$ cat src/rtl/prio_encoder_irq.sv
// Clocked 2^W-line active-low priority encoder with level/edge pending capture,
// per-line mask, valid/ack handshake on the held code and 74LS148-style status.
module prio_encoder_irq #(
  parameter int W    = 3,
  parameter bit EDGE = 1'b0
) (
  input  logic              CLK,
  input  logic              RST_,
  input  logic              S_,
  input  logic [(1<<W)-1:0] I_,
  input  logic [(1<<W)-1:0] MASK,
  input  logic              ACK,
  output logic [W-1:0]      Y_,
  output logic              VLD,
  output logic              Ys_,
  output logic              Yex_
);

  // state | meaning
  // IDLE  | no code offered; arbitrate effective requests each cycle
  // HOLD  | code latched on Y_ with VLD high until ACK or abort (S_ = 1)
  typedef enum logic {IDLE, HOLD} state_t;

  localparam int N = 1 << W;

  state_t         state;
  logic [N-1:0]   i_q, i_q2, p, p_next, r, clr;
  logic [W-1:0]   sel, y_q;
  logic           any, vld_q, ys_q, yex_q;

  always_comb begin
    r   = p & ~MASK;
    any = |r;
    sel = '0;
    for (int j = 0; j < N; j++) begin
      if (r[j]) sel = j[W-1:0];
    end
    // Retire only the line whose code is being acknowledged; abort leaves P alone.
    clr = '0;
    if (state == HOLD && ACK && !S_) clr[~y_q] = 1'b1;
    // A new falling edge in the same cycle as the clear keeps the line pending.
    if (EDGE) p_next = (p & ~clr) | (i_q2 & ~i_q);
    else      p_next = ~i_q;
  end

  always_ff @(posedge CLK) begin
    if (!RST_) begin
      i_q   <= '1;
      i_q2  <= '1;
      p     <= '0;
      y_q   <= '1;
      vld_q <= 1'b0;
      ys_q  <= 1'b1;
      yex_q <= 1'b1;
      state <= IDLE;
    end else begin
      i_q   <= I_;
      i_q2  <= i_q;
      p     <= p_next;
      ys_q  <= S_ | any;
      yex_q <= S_ | ~any;
      case (state)
        IDLE: begin
          if (!S_ && any) begin
            y_q   <= ~sel;
            vld_q <= 1'b1;
            state <= HOLD;
          end else begin
            vld_q <= 1'b0;
          end
        end
        HOLD: begin
          if (S_ || ACK) begin
            vld_q <= 1'b0;
            state <= IDLE;
          end
        end
        default: begin
          vld_q <= 1'b0;
          state <= IDLE;
        end
      endcase
    end
  end

  assign Y_   = y_q;
  assign VLD  = vld_q;
  assign Ys_  = ys_q;
  assign Yex_ = yex_q;

endmodule

$ cat config.mk
export PLATFORM = asap7
export DESIGN_NAME = prio_encoder_irq
export DESIGN_NICKNAME = d
export VERILOG_FILES = /design/src/rtl/prio_encoder_irq.sv
export SDC_FILE = /design/constraint.sdc
export NUM_CORES = 1
export LEC_CHECK = 0
export BUFFER_PORTS_ARGS = -buffer_cell BUFx2_ASAP7_75t_R
export CORE_ASPECT_RATIO = 0.7
export CORE_MARGIN = 1
export CORE_UTILIZATION = 51
export CORNER = BC
export DETAILED_ROUTE_END_ITERATION = 12
export PLACE_DENSITY = 0.75
export SYNTH_ARGS = -nofsm -noshare
export SYNTH_HDL_FRONTEND = slang
export SYNTH_SLANG_ARGS = --single-unit
$ cat constraint.sdc
# times in ps, capacitances in fF
create_clock -name CLK -period 195 [get_ports CLK]
set_clock_uncertainty 10 [all_clocks]
set_input_delay 19.5 -clock CLK [delete_from_list [all_inputs] [get_ports CLK]]
set_output_delay 19.5 -clock CLK [all_outputs]
set_load 0.5 [all_outputs]
$ cat asap7_excerpts/config.mk
# Some lines of asap7/config.mk
# The design's config.mk overrides what is set with ?=.
export DONT_USE_CELLS          = *x1p*_ASAP7* *xp*_ASAP7*
export DONT_USE_CELLS          += SDF* ICG*
export MIN_ROUTING_LAYER       ?= M2
export MIN_CLK_ROUTING_LAYER   ?= M4
export MAX_ROUTING_LAYER       ?= M7
$ cat asap7_excerpts/tech.lef
# Some lines of asap7/lef/asap7_tech_1x_201209.lef
LAYER M2
  TYPE ROUTING ;
  DIRECTION HORIZONTAL ;
  WIDTH 0.018 ;
  PITCH 0.045 0.036 ;
END M2
LAYER M3
  TYPE ROUTING ;
  DIRECTION VERTICAL ;
  PITCH 0.036 ;
  WIDTH 0.018 ;
END M3
LAYER M4
  TYPE ROUTING ;
  DIRECTION HORIZONTAL ;
  PITCH 0.048 ;
  WIDTH 0.024 ;
END M4
LAYER M5
  TYPE ROUTING ;
  DIRECTION VERTICAL ;
  PITCH 0.048 ;
  WIDTH 0.024 ;
END M5
LAYER M6
  TYPE ROUTING ;
  DIRECTION HORIZONTAL ;
  PITCH 0.064 ;
  WIDTH 0.032 ;
END M6
LAYER M7
  TYPE ROUTING ;
  DIRECTION VERTICAL ;
  PITCH 0.064 ;
  WIDTH 0.032 ;
  TYPE ROUTING ;
  DIRECTION VERTICAL ;
END M7
# Some lines of asap7/lef/asap7sc7p5t_28_R_1x_220121a.lef
SITE asap7sc7p5t
  CLASS CORE ;
  SIZE 0.054 BY 0.270 ;
END asap7sc7p5t
$ cat asap7_excerpts/setRC.tcl
# Some lines of asap7/setRC.tcl
# kohm/um and fF/um, for estimates until the routed wires are extracted.
set_layer_rc -layer M2 -resistance 4.62311E-02 -capacitance 1.84542E-01
set_layer_rc -layer M3 -resistance 3.63251E-02 -capacitance 1.53955E-01
set_layer_rc -layer M4 -resistance 2.03083E-02 -capacitance 1.89434E-01
set_layer_rc -layer M5 -resistance 1.93005E-02 -capacitance 1.71593E-01
set_layer_rc -layer M6 -resistance 1.18619E-02 -capacitance 1.76146E-01
set_layer_rc -layer M7 -resistance 1.25311E-02 -capacitance 1.47030E-01
set_wire_rc -signal -resistance 3.23151E-02 -capacitance 1.73323E-01
set_wire_rc -clock -resistance 5.13971E-02 -capacitance 1.44549E-01
$ cat asap7_excerpts/cells.lib
/* Parts of the Liberty data used for synthesis and timing (excerpt, values as in the source). It
   holds, for a selection of cell families, the type with the most total area after synthesis of the
   first run. It also covers part of the worst setup path after layout of the first run. Some of
   that path's arcs have their delay table, in full. Of an arc's conditions, only those that set its
   delay on the path are kept. Units and nominal conditions, the same in each file, are given once.
   Everything else is left out. */
/* asap7/lib/NLDM/asap7sc7p5t_OA_RVT_FF_nldm_211120.lib.gz */
library (asap7sc7p5t_OA_RVT_FF_nldm_211120) {
  delay_model : table_lookup;
  capacitive_load_unit (1,ff);
  leakage_power_unit : "1pW";
  time_unit : "1ps";
  voltage_unit : "1V";
  nom_temperature : 0;
  nom_voltage : 0.77;
  operating_conditions (PVT_0P77V_0C) {
    process : 1;
    temperature : 0;
    voltage : 0.77;
  }
  lu_table_template (delay_template_7x7_x1) {
    variable_1 : input_net_transition;
    variable_2 : total_output_net_capacitance;
  }
  cell (OAI22x1_ASAP7_75t_R) {
    area : 0.1458;
    pin (Y) {
      direction : output;
      function : "(!A1 * !A2) + (!B1 * !B2)";
      timing () {
        related_pin : "B2";
        timing_sense : negative_unate;
        timing_type : combinational;
        when : "(A1 * !A2 * !B1)";
        cell_fall (delay_template_7x7_x1) {
          index_1 ("5, 10, 20, 40, 80, 160, 320");
          index_2 ("0.72, 1.44, 2.88, 5.76, 11.52, 23.04, 46.08");
          values ( \
            "7.138, 8.64791, 11.601, 17.3813, 28.8699, 51.8426, 97.6428", \
            "8.05121, 9.60225, 12.5461, 18.3949, 29.9294, 52.8797, 98.694", \
            "9.33933, 11.1408, 14.4148, 20.351, 31.867, 54.8849, 100.762", \
            "11.217, 13.3483, 17.1957, 23.9078, 35.9585, 59.0341, 104.785", \
            "13.4146, 16.1956, 21.0036, 29.1078, 42.8369, 67.1566, 112.985", \
            "15.5015, 19.2701, 25.5881, 36.1023, 52.9965, 80.8047, 128.96", \
            "16.3997, 21.442, 30.1038, 44.0085, 65.7968, 100.239, 155.761" \
          );
        }
      }
    }
    pin (A1) {
      direction : input;
      capacitance : 1.19764;
      rise_capacitance : 1.18129;
      fall_capacitance : 1.19764;
    }
    pin (A2) {
      direction : input;
      capacitance : 1.33519;
      rise_capacitance : 1.33519;
      fall_capacitance : 1.33423;
    }
    pin (B1) {
      direction : input;
      capacitance : 1.10439;
      rise_capacitance : 1.10301;
      fall_capacitance : 1.10439;
    }
    pin (B2) {
      direction : input;
      capacitance : 1.24926;
      rise_capacitance : 1.24926;
      fall_capacitance : 1.23281;
    }
  }
}
/* asap7/lib/NLDM/asap7sc7p5t_SIMPLE_RVT_FF_nldm_211120.lib.gz */
library (asap7sc7p5t_SIMPLE_RVT_FF_nldm_250407) {
  lu_table_template (delay_template_7x7) {
    variable_1 : input_net_transition;
    variable_2 : total_output_net_capacitance;
  }
  cell (AND2x2_ASAP7_75t_R) {
    area : 0.08748;
    cell_leakage_power : 91.3895;
    leakage_power () {
      value : 91.3895;
    }
    pin (Y) {
      direction : output;
      function : "(A * B)";
    }
    pin (A) {
      direction : input;
      capacitance : 0.565527;
      rise_capacitance : 0.565527;
      fall_capacitance : 0.554236;
    }
    pin (B) {
      direction : input;
      capacitance : 0.577011;
      rise_capacitance : 0.576139;
      fall_capacitance : 0.577011;
    }
  }
  cell (AND2x4_ASAP7_75t_R) {
    area : 0.1458;
    pin (Y) {
      direction : output;
      function : "(A * B)";
      timing () {
        related_pin : "A";
        timing_sense : positive_unate;
        timing_type : combinational;
        cell_fall (delay_template_7x7) {
          index_1 ("5, 10, 20, 40, 80, 160, 320");
          index_2 ("2.88, 5.76, 11.52, 23.04, 46.08, 92.16, 184.32");
          values ( \
            "14.2719, 16.503, 20.3198, 27.2873, 40.8339, 67.7244, 121.445", \
            "15.9704, 18.202, 22.021, 29.0008, 42.5508, 69.4393, 123.17", \
            "19.2737, 21.5035, 25.3264, 32.3034, 45.8536, 72.7428, 126.48", \
            "24.3851, 26.717, 30.6194, 37.6596, 51.2071, 78.1241, 131.834", \
            "31.6507, 34.1595, 38.2088, 45.3328, 58.9173, 85.8292, 139.525", \
            "42.1479, 44.9063, 49.266, 56.5501, 70.1588, 97.037, 150.771", \
            "57.9601, 61.1127, 65.9182, 73.6044, 87.3246, 114.126, 167.777" \
          );
        }
      }
    }
    pin (A) {
      direction : input;
      capacitance : 1.12829;
      rise_capacitance : 1.12829;
      fall_capacitance : 1.10568;
    }
    pin (B) {
      direction : input;
      capacitance : 1.0873;
      rise_capacitance : 1.08537;
      fall_capacitance : 1.0873;
    }
  }
  cell (OR2x2_ASAP7_75t_R) {
    area : 0.08748;
    cell_leakage_power : 106.799;
    leakage_power () {
      value : 106.799;
    }
    pin (Y) {
      direction : output;
      function : "(A) + (B)";
    }
    pin (A) {
      direction : input;
      capacitance : 0.574119;
      rise_capacitance : 0.561511;
      fall_capacitance : 0.574119;
    }
    pin (B) {
      direction : input;
      capacitance : 0.572042;
      rise_capacitance : 0.572042;
      fall_capacitance : 0.571471;
    }
  }
}
/* asap7/lib/NLDM/asap7sc7p5t_SEQ_RVT_FF_nldm_220123.lib */
library (asap7sc7p5t_SEQ_RVT_FF_nldm_220123) {
  cell (DFFHQNx1_ASAP7_75t_R) {
    area : 0.2916;
    leakage_power () {
      value : 150.698;
    }
    pin (QN) {
      direction : output;
      function : "IQN";
    }
    pin (CLK) {
      direction : input;
      capacitance : 0.52201;
      rise_capacitance : 0.517449;
      fall_capacitance : 0.52201;
    }
    pin (D) {
      direction : input;
      capacitance : 0.62135;
      rise_capacitance : 0.62135;
      fall_capacitance : 0.619256;
    }
    ff (IQN,IQNN) {
      clocked_on : "CLK";
      next_state : "!D";
    }
  }
}
=== Cells and area after synthesis of the first run, for the excerpt's cell types ===
{| class="wikitable"
|+ Cells by type
! library cell !! count !! total area (µm²)
|-
| DFFHQNx1 || 23 || 6.707
|-
| OR2x2 || 11 || 0.962
|-
| AND2x2 || 9 || 0.787
|-
| OAI22x1 || 5 || 0.729
|-
| AND2x4 || 1 || 0.146
|-
| other types (17) || 34 || 3.106
|-
| total || 83 || 12.437
|}

=== Cell delays on the worst setup path of the routed design of the first run ===
Loads are pin plus wire capacitance. Wire resistance can move a delay away from a plain table lookup.

* Path kind: register to register
* Launch clock arrival: 36.4 ps

{| class="wikitable"
|+ Arc by arc
! library cell !! pins !! edges !! wire delay to the input (ps) !! input slew (ps) !! fanout !! load (fF) !! arc delay (ps)
|-
| DFFHQNx1 || CLK -> QN || rise -> rise || 0.0 || 29.7 || 3 || 3.76 || 51.2
|-
| OAI22x1 || B2 -> Y || rise -> fall || 0.1 || 31.5 || 3 || 2.61 || 15.3
|-
| OR4x2 || B -> Y || fall -> fall || 0.2 || 20.2 || 6 || 5.67 || 41.1
|-
| AND2x4 || A -> Y || fall -> fall || 0.4 || 23.6 || 4 || 3.47 || 20.6
|-
| OA21x2 || A1 -> Y || fall -> fall || 0.3 || 8.3 || 1 || 0.71 || 16.4
|}

* Arrival time: 182.0 ps
* Required time: 222.9 ps
* Path slack: 40.9 ps

==> impl_results.md, run 1 <==
- Clock buffer depth: 2
- CTS tree: built
- Final period demand of the worst path: 154 ps
- Pwr per Cell Area: 23100 nW/um^2
- First-pass GRT wire length: 326 um
- Adder-Cell Fraction of Synth Area: 0%
- Worst Max-Slew Pin Slew: 59.0 ps
- Max Freq: 6490 MHz
- Largest family of logic cells by synthesized area: simple AND/OR/NAND/NOR gates
- CP Capture Type: flip-flop
- Crit path launch type: flip-flop
- Detailed-route via count: 814
- Switch Pwr: between 0.08 and 0.09 mW
- Simple-Gate Fraction of Synth Area: 23.1%
- Status: complete, no violations
- Postcts setup bufs: 0
- Top Ports: 26
- Worst r2r src: p[6]$_SDFF_PN0_
- Pre-CTS setup slack: 38.6 ps
- Final setup vio count: 0
- Complex-gate fraction of the synthesized area: ~18%
- Sequential cell fraction of total power: 48.8%
- Vias in the first global route: 859
- Core Region: 23.6 sq um
- Worst path slowest cell: DFFHQNx1
- Number of vias per cell: 5.15
- Max-slew violations: 0
- DRT iter0 DRCs: 26
- Post-CTS sizing: 0
- Yosys warnings: 1
- Clock Latency Late Sink: 36 ps
- Reg2reg end: VLD$_SDFFE_PN0P_
- Hold_sp: MASK[5]
- CTS clock-pin slew for the worst setup and hold paths: 30 ps
- Final period utilization: 79.0%
- Comb pwr share: 13.4%
- Largest net degree at the start of global routing: 16
- Starting Density: 52.7%
- Non-Filler Instances: approximately 160
- GRT Overall Usage: 5.53%
- Die area: 48.4 sq um
- Cell-internal power: around 0.31 mW
- # rows: 15
- ANT nets after route: 0
- Worst IR Drop VDD: 0.0199 V
- Post-Layout Inst Area: 17.0 sq um
- Crit-path max cell delay: approximately 51 ps
- Syn_area_per_cell: 0.150 sq um
- Worst path arrival time: 182 ps
- Post-synthesis cell count: 83
- First-pass DRT Iterations: 2
- Synthesized area: approximately 12 sq um
- Overall Power: 0.391 mW
- Worst hold path class: in -> reg
- RSZ-0062 raised after global routing: no
- Unique masters post-synth: 22
- Final worst slack: 40.9 ps
- # DRC: 0
- Critical path class: reg -> reg
- Flops & latches, synth: 23
- XOR/XNOR Fraction of Synth Area: 0%
- Ant diodes: 0
- Nets: between 100 and 150
- I/O Buffers: 25
- Drt wl/cell: ~1.2 um
- Area grow syn2layout: 36.3%
- Worst r2r path cells: 4
- Cts hold-fix bufs: 18
- Die height: 6.13 um
- Top FF cell, synth: DFFHQNx1
- TritonCTS Buffers: 3
- CP max FO: 6
- Setup tns final: 0 ps
- GR Overflow Total: 0
- Post-synthesis sequential area ratio: 53.9%
- Worst Path Required: between 200 and 250 ps
- Crit-path cells: OAI22x1 > OR4x2 > AND2x4 > OA21x2
- Max_slew headroom: 81.6%
- Cells on Worst Hold Path: 4
- Mapped Nets: 103
- Routed WL: 191 um
- Clk root buf: BUFx2
- Sw Ratio: a little over a fifth
- Dpl cells: 136
- Clock Power Share: a little under two fifths
- P_leak: 10.6 nW
- R2R Setup Slk: 41 ps
- Worst Hold End: Y_[2]$_SDFFE_PN1P_
- Hpwl dp: ~140 um
- Max cap viols: 0
- Post-synthesis async set-or-reset flop share: 0%
- Width of the die: 7.90 um
- H-tree depth: 1
- Final Hold Vio Count: 0
- Fraction of layout cells with a size suffix above 1: 60.9%
- Num Clock Sinks: 23
- Area post-placement: approximately 15 sq um
- GPL Wtd Cong: 0.473
-- cell usage in the layout (no fill, tap or decap) --
master	n
OAI22x1	5
OAI21x1	1
AND4x2	1
NAND2x1	1
INVx1	11
AOI21x1	1
OR3x4	1
AO21x1	1
AND2x4	1
OR4x2	1
AO211x2	1
OR3x1	1
OR2x2	11
AND3x1	2
NOR2x1	3
OA222x2	1
BUFx2	46
OA22x2	2
AND2x2	9
AOI211x1	1
DFFHQNx1	23
OA21x2	3
BUFx24	1
-- critical path: cells and delay by family, from the launching register on --
family / cells / cell delay [ps]
simple gates: 2 / 62
flops: 1 / 51
compound gates: 2 / 32
-- cell usage after synthesis, types with 2 or more instances --
master,instances,area [sq um]
INVx1,11,0.481
OAI22x1,5,0.729
DFFHQNx1,23,6.71
OR2x2,11,0.962
AND3x1,2,0.175
OA21x2,3,0.306
BUFx2,2,0.146
NOR2x1,3,0.262
AND2x2,9,0.787
OA22x2,2,0.292
-- metal layers --
layer  share of wire [%]  vias up  track usage [%]  wire [um]
M7                     0        -                0          0
M3                    51       31             12.5         97
M6                     0        0                0          0
M2                    32      405             8.73         62
M4                   7.9       17             3.21         15
M5                   8.4        0             2.57         16
M1                     -      361                -          -
-- cells by family (layout without fill, tap and decap cells) --
group,after synthesis,in the layout
AOI/OAI and AO/OA,16,16
buffers and inverters,13,58
DFF,23,23
and+or+nand+nor,31,31
-- worst max path at each step --
stage | startpoint | to | depth (start not counted)
final | p[6]$_SDFF_PN0_ | VLD$_SDFFE_PN0P_ | 4
after global placement | p[6]$_SDFF_PN0_ | Ys_$_SDFF_PN1_ | 3
after global routing | p[6]$_SDFF_PN0_ | Y_[2]$_SDFFE_PN1P_ | 4
after CTS | p[6]$_SDFF_PN0_ | Y_[2]$_SDFFE_PN1P_ | 4
after floorplan | p[6]$_SDFF_PN0_ | Ys_$_SDFF_PN1_ | 3
after detailed placement | p[6]$_SDFF_PN0_ | Ys_$_SDFF_PN1_ | 3
-- flip-flops by register name, summed over array words and instances, names as in the netlist --
register / cells
p: 8
VLD: 1
state: 1
Yex_: 1
i_q: 8
Y_: 3
Ys_: 1
-- through the flow --
stage          hold WS, ps  utilization [%]
2_1_floorplan         14.1                -
4_1_cts              0.215             71.8
5_1_grt               1.14             71.8
6_report             0.605             71.8
3_3_place_gp          24.4             63.5
3_5_place_dp          24.4             63.5
-- power by group through the flow --
stage | sequential (mW) | clock, mW | combinational, mW
after global placement | 0.197 | 0 | 0.0444
after global routing | 0.191 | 0.153 | 0.0549
after detailed placement | 0.197 | 0 | 0.0449
after CTS | 0.191 | 0.149 | 0.0527
final | 0.191 | 0.148 | 0.0525
after floorplan | 0.197 | 0 | 0.0290
-- final cells by class --
class | instances | area [sq um]
sequential | 23 | 6.71
fill | 132 | 6.66
multi-input combinational | 47 | 5.10
timing repair buffer | 43 | 3.13
tap | 30 | 0.875
clock buffer | 4 | 0.656
inverter | 11 | 0.481
(Power assumes the default switching activity.)
==> run 2: changes to the inputs <==
- ABC_AREA: unset -> 1
- CORE_UTILIZATION: 51 -> 52
- PLACE_DENSITY: 0.75 -> 0.76
- clock period: 195 -> 150 ps (I/O delays scaled with it)
==> impl_results.md, run 2 <==
- Pre-CTS setup slack: 4.66 ps (-34.0 ps)
- Yosys warnings: 1 (unchanged)
- Reg2reg end: Y_[1]$_SDFFE_PN1P_
- Worst r2r path cells: 5 (+1)
- Syn_area_per_cell: 0.144 sq um (-4.1%)
- Worst path slowest cell: DFFHQNx1
- Worst Setup EP: Y_[1]$_SDFFE_PN1P_
- Nets: 171 (+15%)
- Simple-Gate Fraction of Synth Area: 32.6% (+9.5 points)
- Clock buffer depth: 2 (unchanged)
- Pwr per Cell Area: 25300 nW/um^2 (+9.8%)
- Max-slew violations: 0 (unchanged)
- XOR/XNOR Fraction of Synth Area: 0% (unchanged)
- Setup crit start: p[5]$_SDFF_PN0_
- Fraction of layout cells with a size suffix above 1: 57.3% (-3.6 points)
- Post-synthesis sequential area ratio: 48.6% (-5.3 points)
- Num Clock Sinks: 23 (unchanged)
- Hpwl dp: 163 um (+13%)
- Worst r2r src: p[5]$_SDFF_PN0_
- TritonCTS Buffers: 3 (unchanged)
- Core Region: 24.7 sq um (+4.6%)
- Post-synthesis async set-or-reset flop share: 0% (unchanged)
- CP Capture Type: flip-flop
- Crit path depth: 5 (+1)
- Synth area leaders: DFFHQNx1, NOR2x2, NOR2x1, AND2x2, OR2x2
- Commonest non-fill, non-tap cells in the layout: BUFx2, DFFHQNx1, INVx1
- Die height: 6.31 um (+2.9%)
- Clk root buf: BUFx2
- Max_slew headroom: 78.8% (-2.8 points)
- Starting Density: 55.8% (+3.2 points)
- CTS tree: built
- Most frequent cell after synthesis: DFFHQNx1
- Sequential cell fraction of total power: 52.2% (+3.4 points)
- M4 wire len: 18 um (+20%)
- Mapped Nets: 116 (+13%)
- Status: complete, no violations
- Complex-gate fraction of the synthesized area: 14.0% (-4.0 points)
- Top FF cell, synth: DFFHQNx1
- Detailed-route via count: 911 (+12%)
- Final worst slack: 4.19 ps (-36.7 ps)
- R2R Setup Slk: 4 ps (-37 ps)
- Clock Latency Late Sink: 36 ps (about the same)
- WHS: 0.626 ps (+0.0209 ps)
- Area post-placement: 16.4 sq um (+9.6%)
- Max cap viols: 0 (unchanged)
- Crit path launch type: flip-flop
- Worst path arrival time: 161 ps (-21 ps)
- Overall Power: 0.477 mW (+22%)
- H-tree depth: 1 (unchanged)
- Worst hold path class: in -> reg
- Critical path class: reg -> reg
- Worst IR Drop VDD: 0.00538 V (-73%)
- Crit-path max cell delay: 49 ps (-2 ps)
- Final period demand of the worst path: 146 ps (-8.28 ps)
- I/O Buffers: 25 (unchanged)
- Final period utilization: 97.2% (+18 points)
- Sw Ratio: 24.7% (+3.1 points)
- M2 WL: 77 um (+24%)
- Largest area contributor in the netlist: DFFHQNx1
- GPL Wtd Cong: 0.476 (+0.63%)
- Largest net degree at the start of global routing: 14 (-2)
- CTS clock-pin slew for the worst setup and hold paths: 29 ps (-2 ps)
- Flops & latches, synth: 23 (unchanged)
- Max Freq: 6860 MHz (+5.7%)
- Switch Pwr: 0.118 mW (+40%)
- Drt wl/cell: 1.18 um (-2.6%)
- Non-Filler Instances: 180 (+14%)
- Hold_sp: MASK[0]
- # DRC: 0 (unchanged)
- Worst Max-Slew Pin Slew: 67.9 ps (+8.89 ps)
- Worst Path Required: 165 ps (-58 ps)
- CP max FO: 4 (-2)
- Post-Layout Inst Area: 18.8 sq um (+11%)
- Final Hold Vio Count: 0 (unchanged)
- Area grow syn2layout: 36.6%
- Cell-internal power: 0.360 mW (+17%)
- First-pass GRT wire length: 372 um (+14%)
- Top cell family by delay on the critical path: flip-flops
- First-pass DRT Iterations: 2 (unchanged)
- Top Ports: 26 (unchanged)
- Synthesized area: 13.8 sq um (+11%)
- Number of vias per cell: 5.06 (-1.8%)
- Largest family of logic cells by synthesized area: simple AND/OR/NAND/NOR gates
- DRT iter0 DRCs: 1 (-96%)
- Adder-Cell Fraction of Synth Area: 0% (unchanged)
- Commonest non-fill, non-tap cell in the layout: BUFx2
- Post-synth top area share: 48.6% (-5.3 points)
- Crit-path cells: OAI22x1 > NOR2x1 > AOI21x1 > NAND2x1 > NAND3x1
- Die area: 51.4 sq um (+6.2%)
- Width of the die: 8.16 um (+3.2%)
- Clock Power Share: 30.1% (-7.7 points)
- Unique masters post-synth: 17 (-23%)
- Ant diodes: 0 (unchanged)
- ANT nets after route: 0 (unchanged)
- GRT Overall Usage: 5.76% (+0.23 points)
- GR Overflow Total: 0 (unchanged)
- Post-synthesis cell count: 96 (+16%)
- Comb pwr share: 17.7% (+4.3 points)
- Top cells by count, synth: DFFHQNx1, INVx1, NOR2x1, NOR2x2
- Final setup vio count: 0 (unchanged)
- # rows: 15 (unchanged)
- M3 wire length: 103 um (+6.2%)
- Buf+Inv Stages, Crit Path: 0 (unchanged)
- P_leak: 11.5 nW (+8.6%)
- Vias in the first global route: 935 (+8.8%)
- Dpl cells: 150 (+10%)
- Routed WL: 212 um (+11%)
==> run 2: worst min path at each step <==
stage	endpoint	slack (ps)	depth (start not counted)
floorplan	p[4]$_SDFF_PN0_	7	1
global placement	i_q[5]$_SDFF_PN1_	22	2
detailed placement	i_q[3]$_SDFF_PN1_	22	2
CTS	Y_[0]$_SDFFE_PN1P_	0.1	5
global route	Yex_$_SDFF_PN1_	2	5
finish	Yex_$_SDFF_PN1_	0.6	5
==> run 2: worst reg2reg max path: stages (launching register included) <==
cell and delay, ps:
DFFHQNx1 49, OAI22x1 16, NOR2x1 16, AOI21x1 21, NAND2x1 12, NAND3x1 10
==> run 2: routing by layer <==
metal | GRT usage, % | part of all wire (%)
M4 | 3.85 | 8.5
M2 | 10.3 | 36
M5 | 2.51 | 6.1
M6 | 0 | 0
M7 | 0 | 0
M3 | 11.7 | 49
==> run 2: repair_timing <==
action / CTS / global route
pin swaps: 0 / 9
resized for setup: 1 / 0
setup buffers: 0 / 3
hold buffers: 23 / 0
endpoints found under the setup margin: 1 / 1
endpoints found under the hold margin: 14 / 0
==> run 2: power groups by stage <==
stage | clock (mW) | sequential (mW) | combinational (mW)
finish | 0.144 | 0.249 | 0.0847
global route | 0.151 | 0.250 | 0.0882
CTS | 0.145 | 0.249 | 0.0835
detailed placement | 0 | 0.258 | 0.0706
global placement | 0 | 0.258 | 0.0695
floorplan | 0 | 0.257 | 0.0460
==> run 2: final cells by class <==
type                    instances  area (sq um)
flip-flops and latches         23          6.72
fillers                       125          5.88
well taps                      30         0.875
multi-input cells              59          6.42
clock buffers                   4         0.452
inverters                      12         0.525
repair buffers                 52          3.85
==> run 2: cells by family after synthesis <==
| family | after synthesis |
|---|---|
| AO/OA/AOI/OAI | 16 |
| flip-flops | 23 |
| buffers and inverters | 14 |
| AND/OR/NAND/NOR | 43 |
==> run 2: through the flow <==
step | setup TNS [ps] | utilization (%)
after floorplan | 0 | -
final | 0 | 76.2
after detailed placement | 0 | 66.5
after CTS | 0 | 75.2
after global routing | -0.198 | 76.2
after global placement | 0 | 66.5
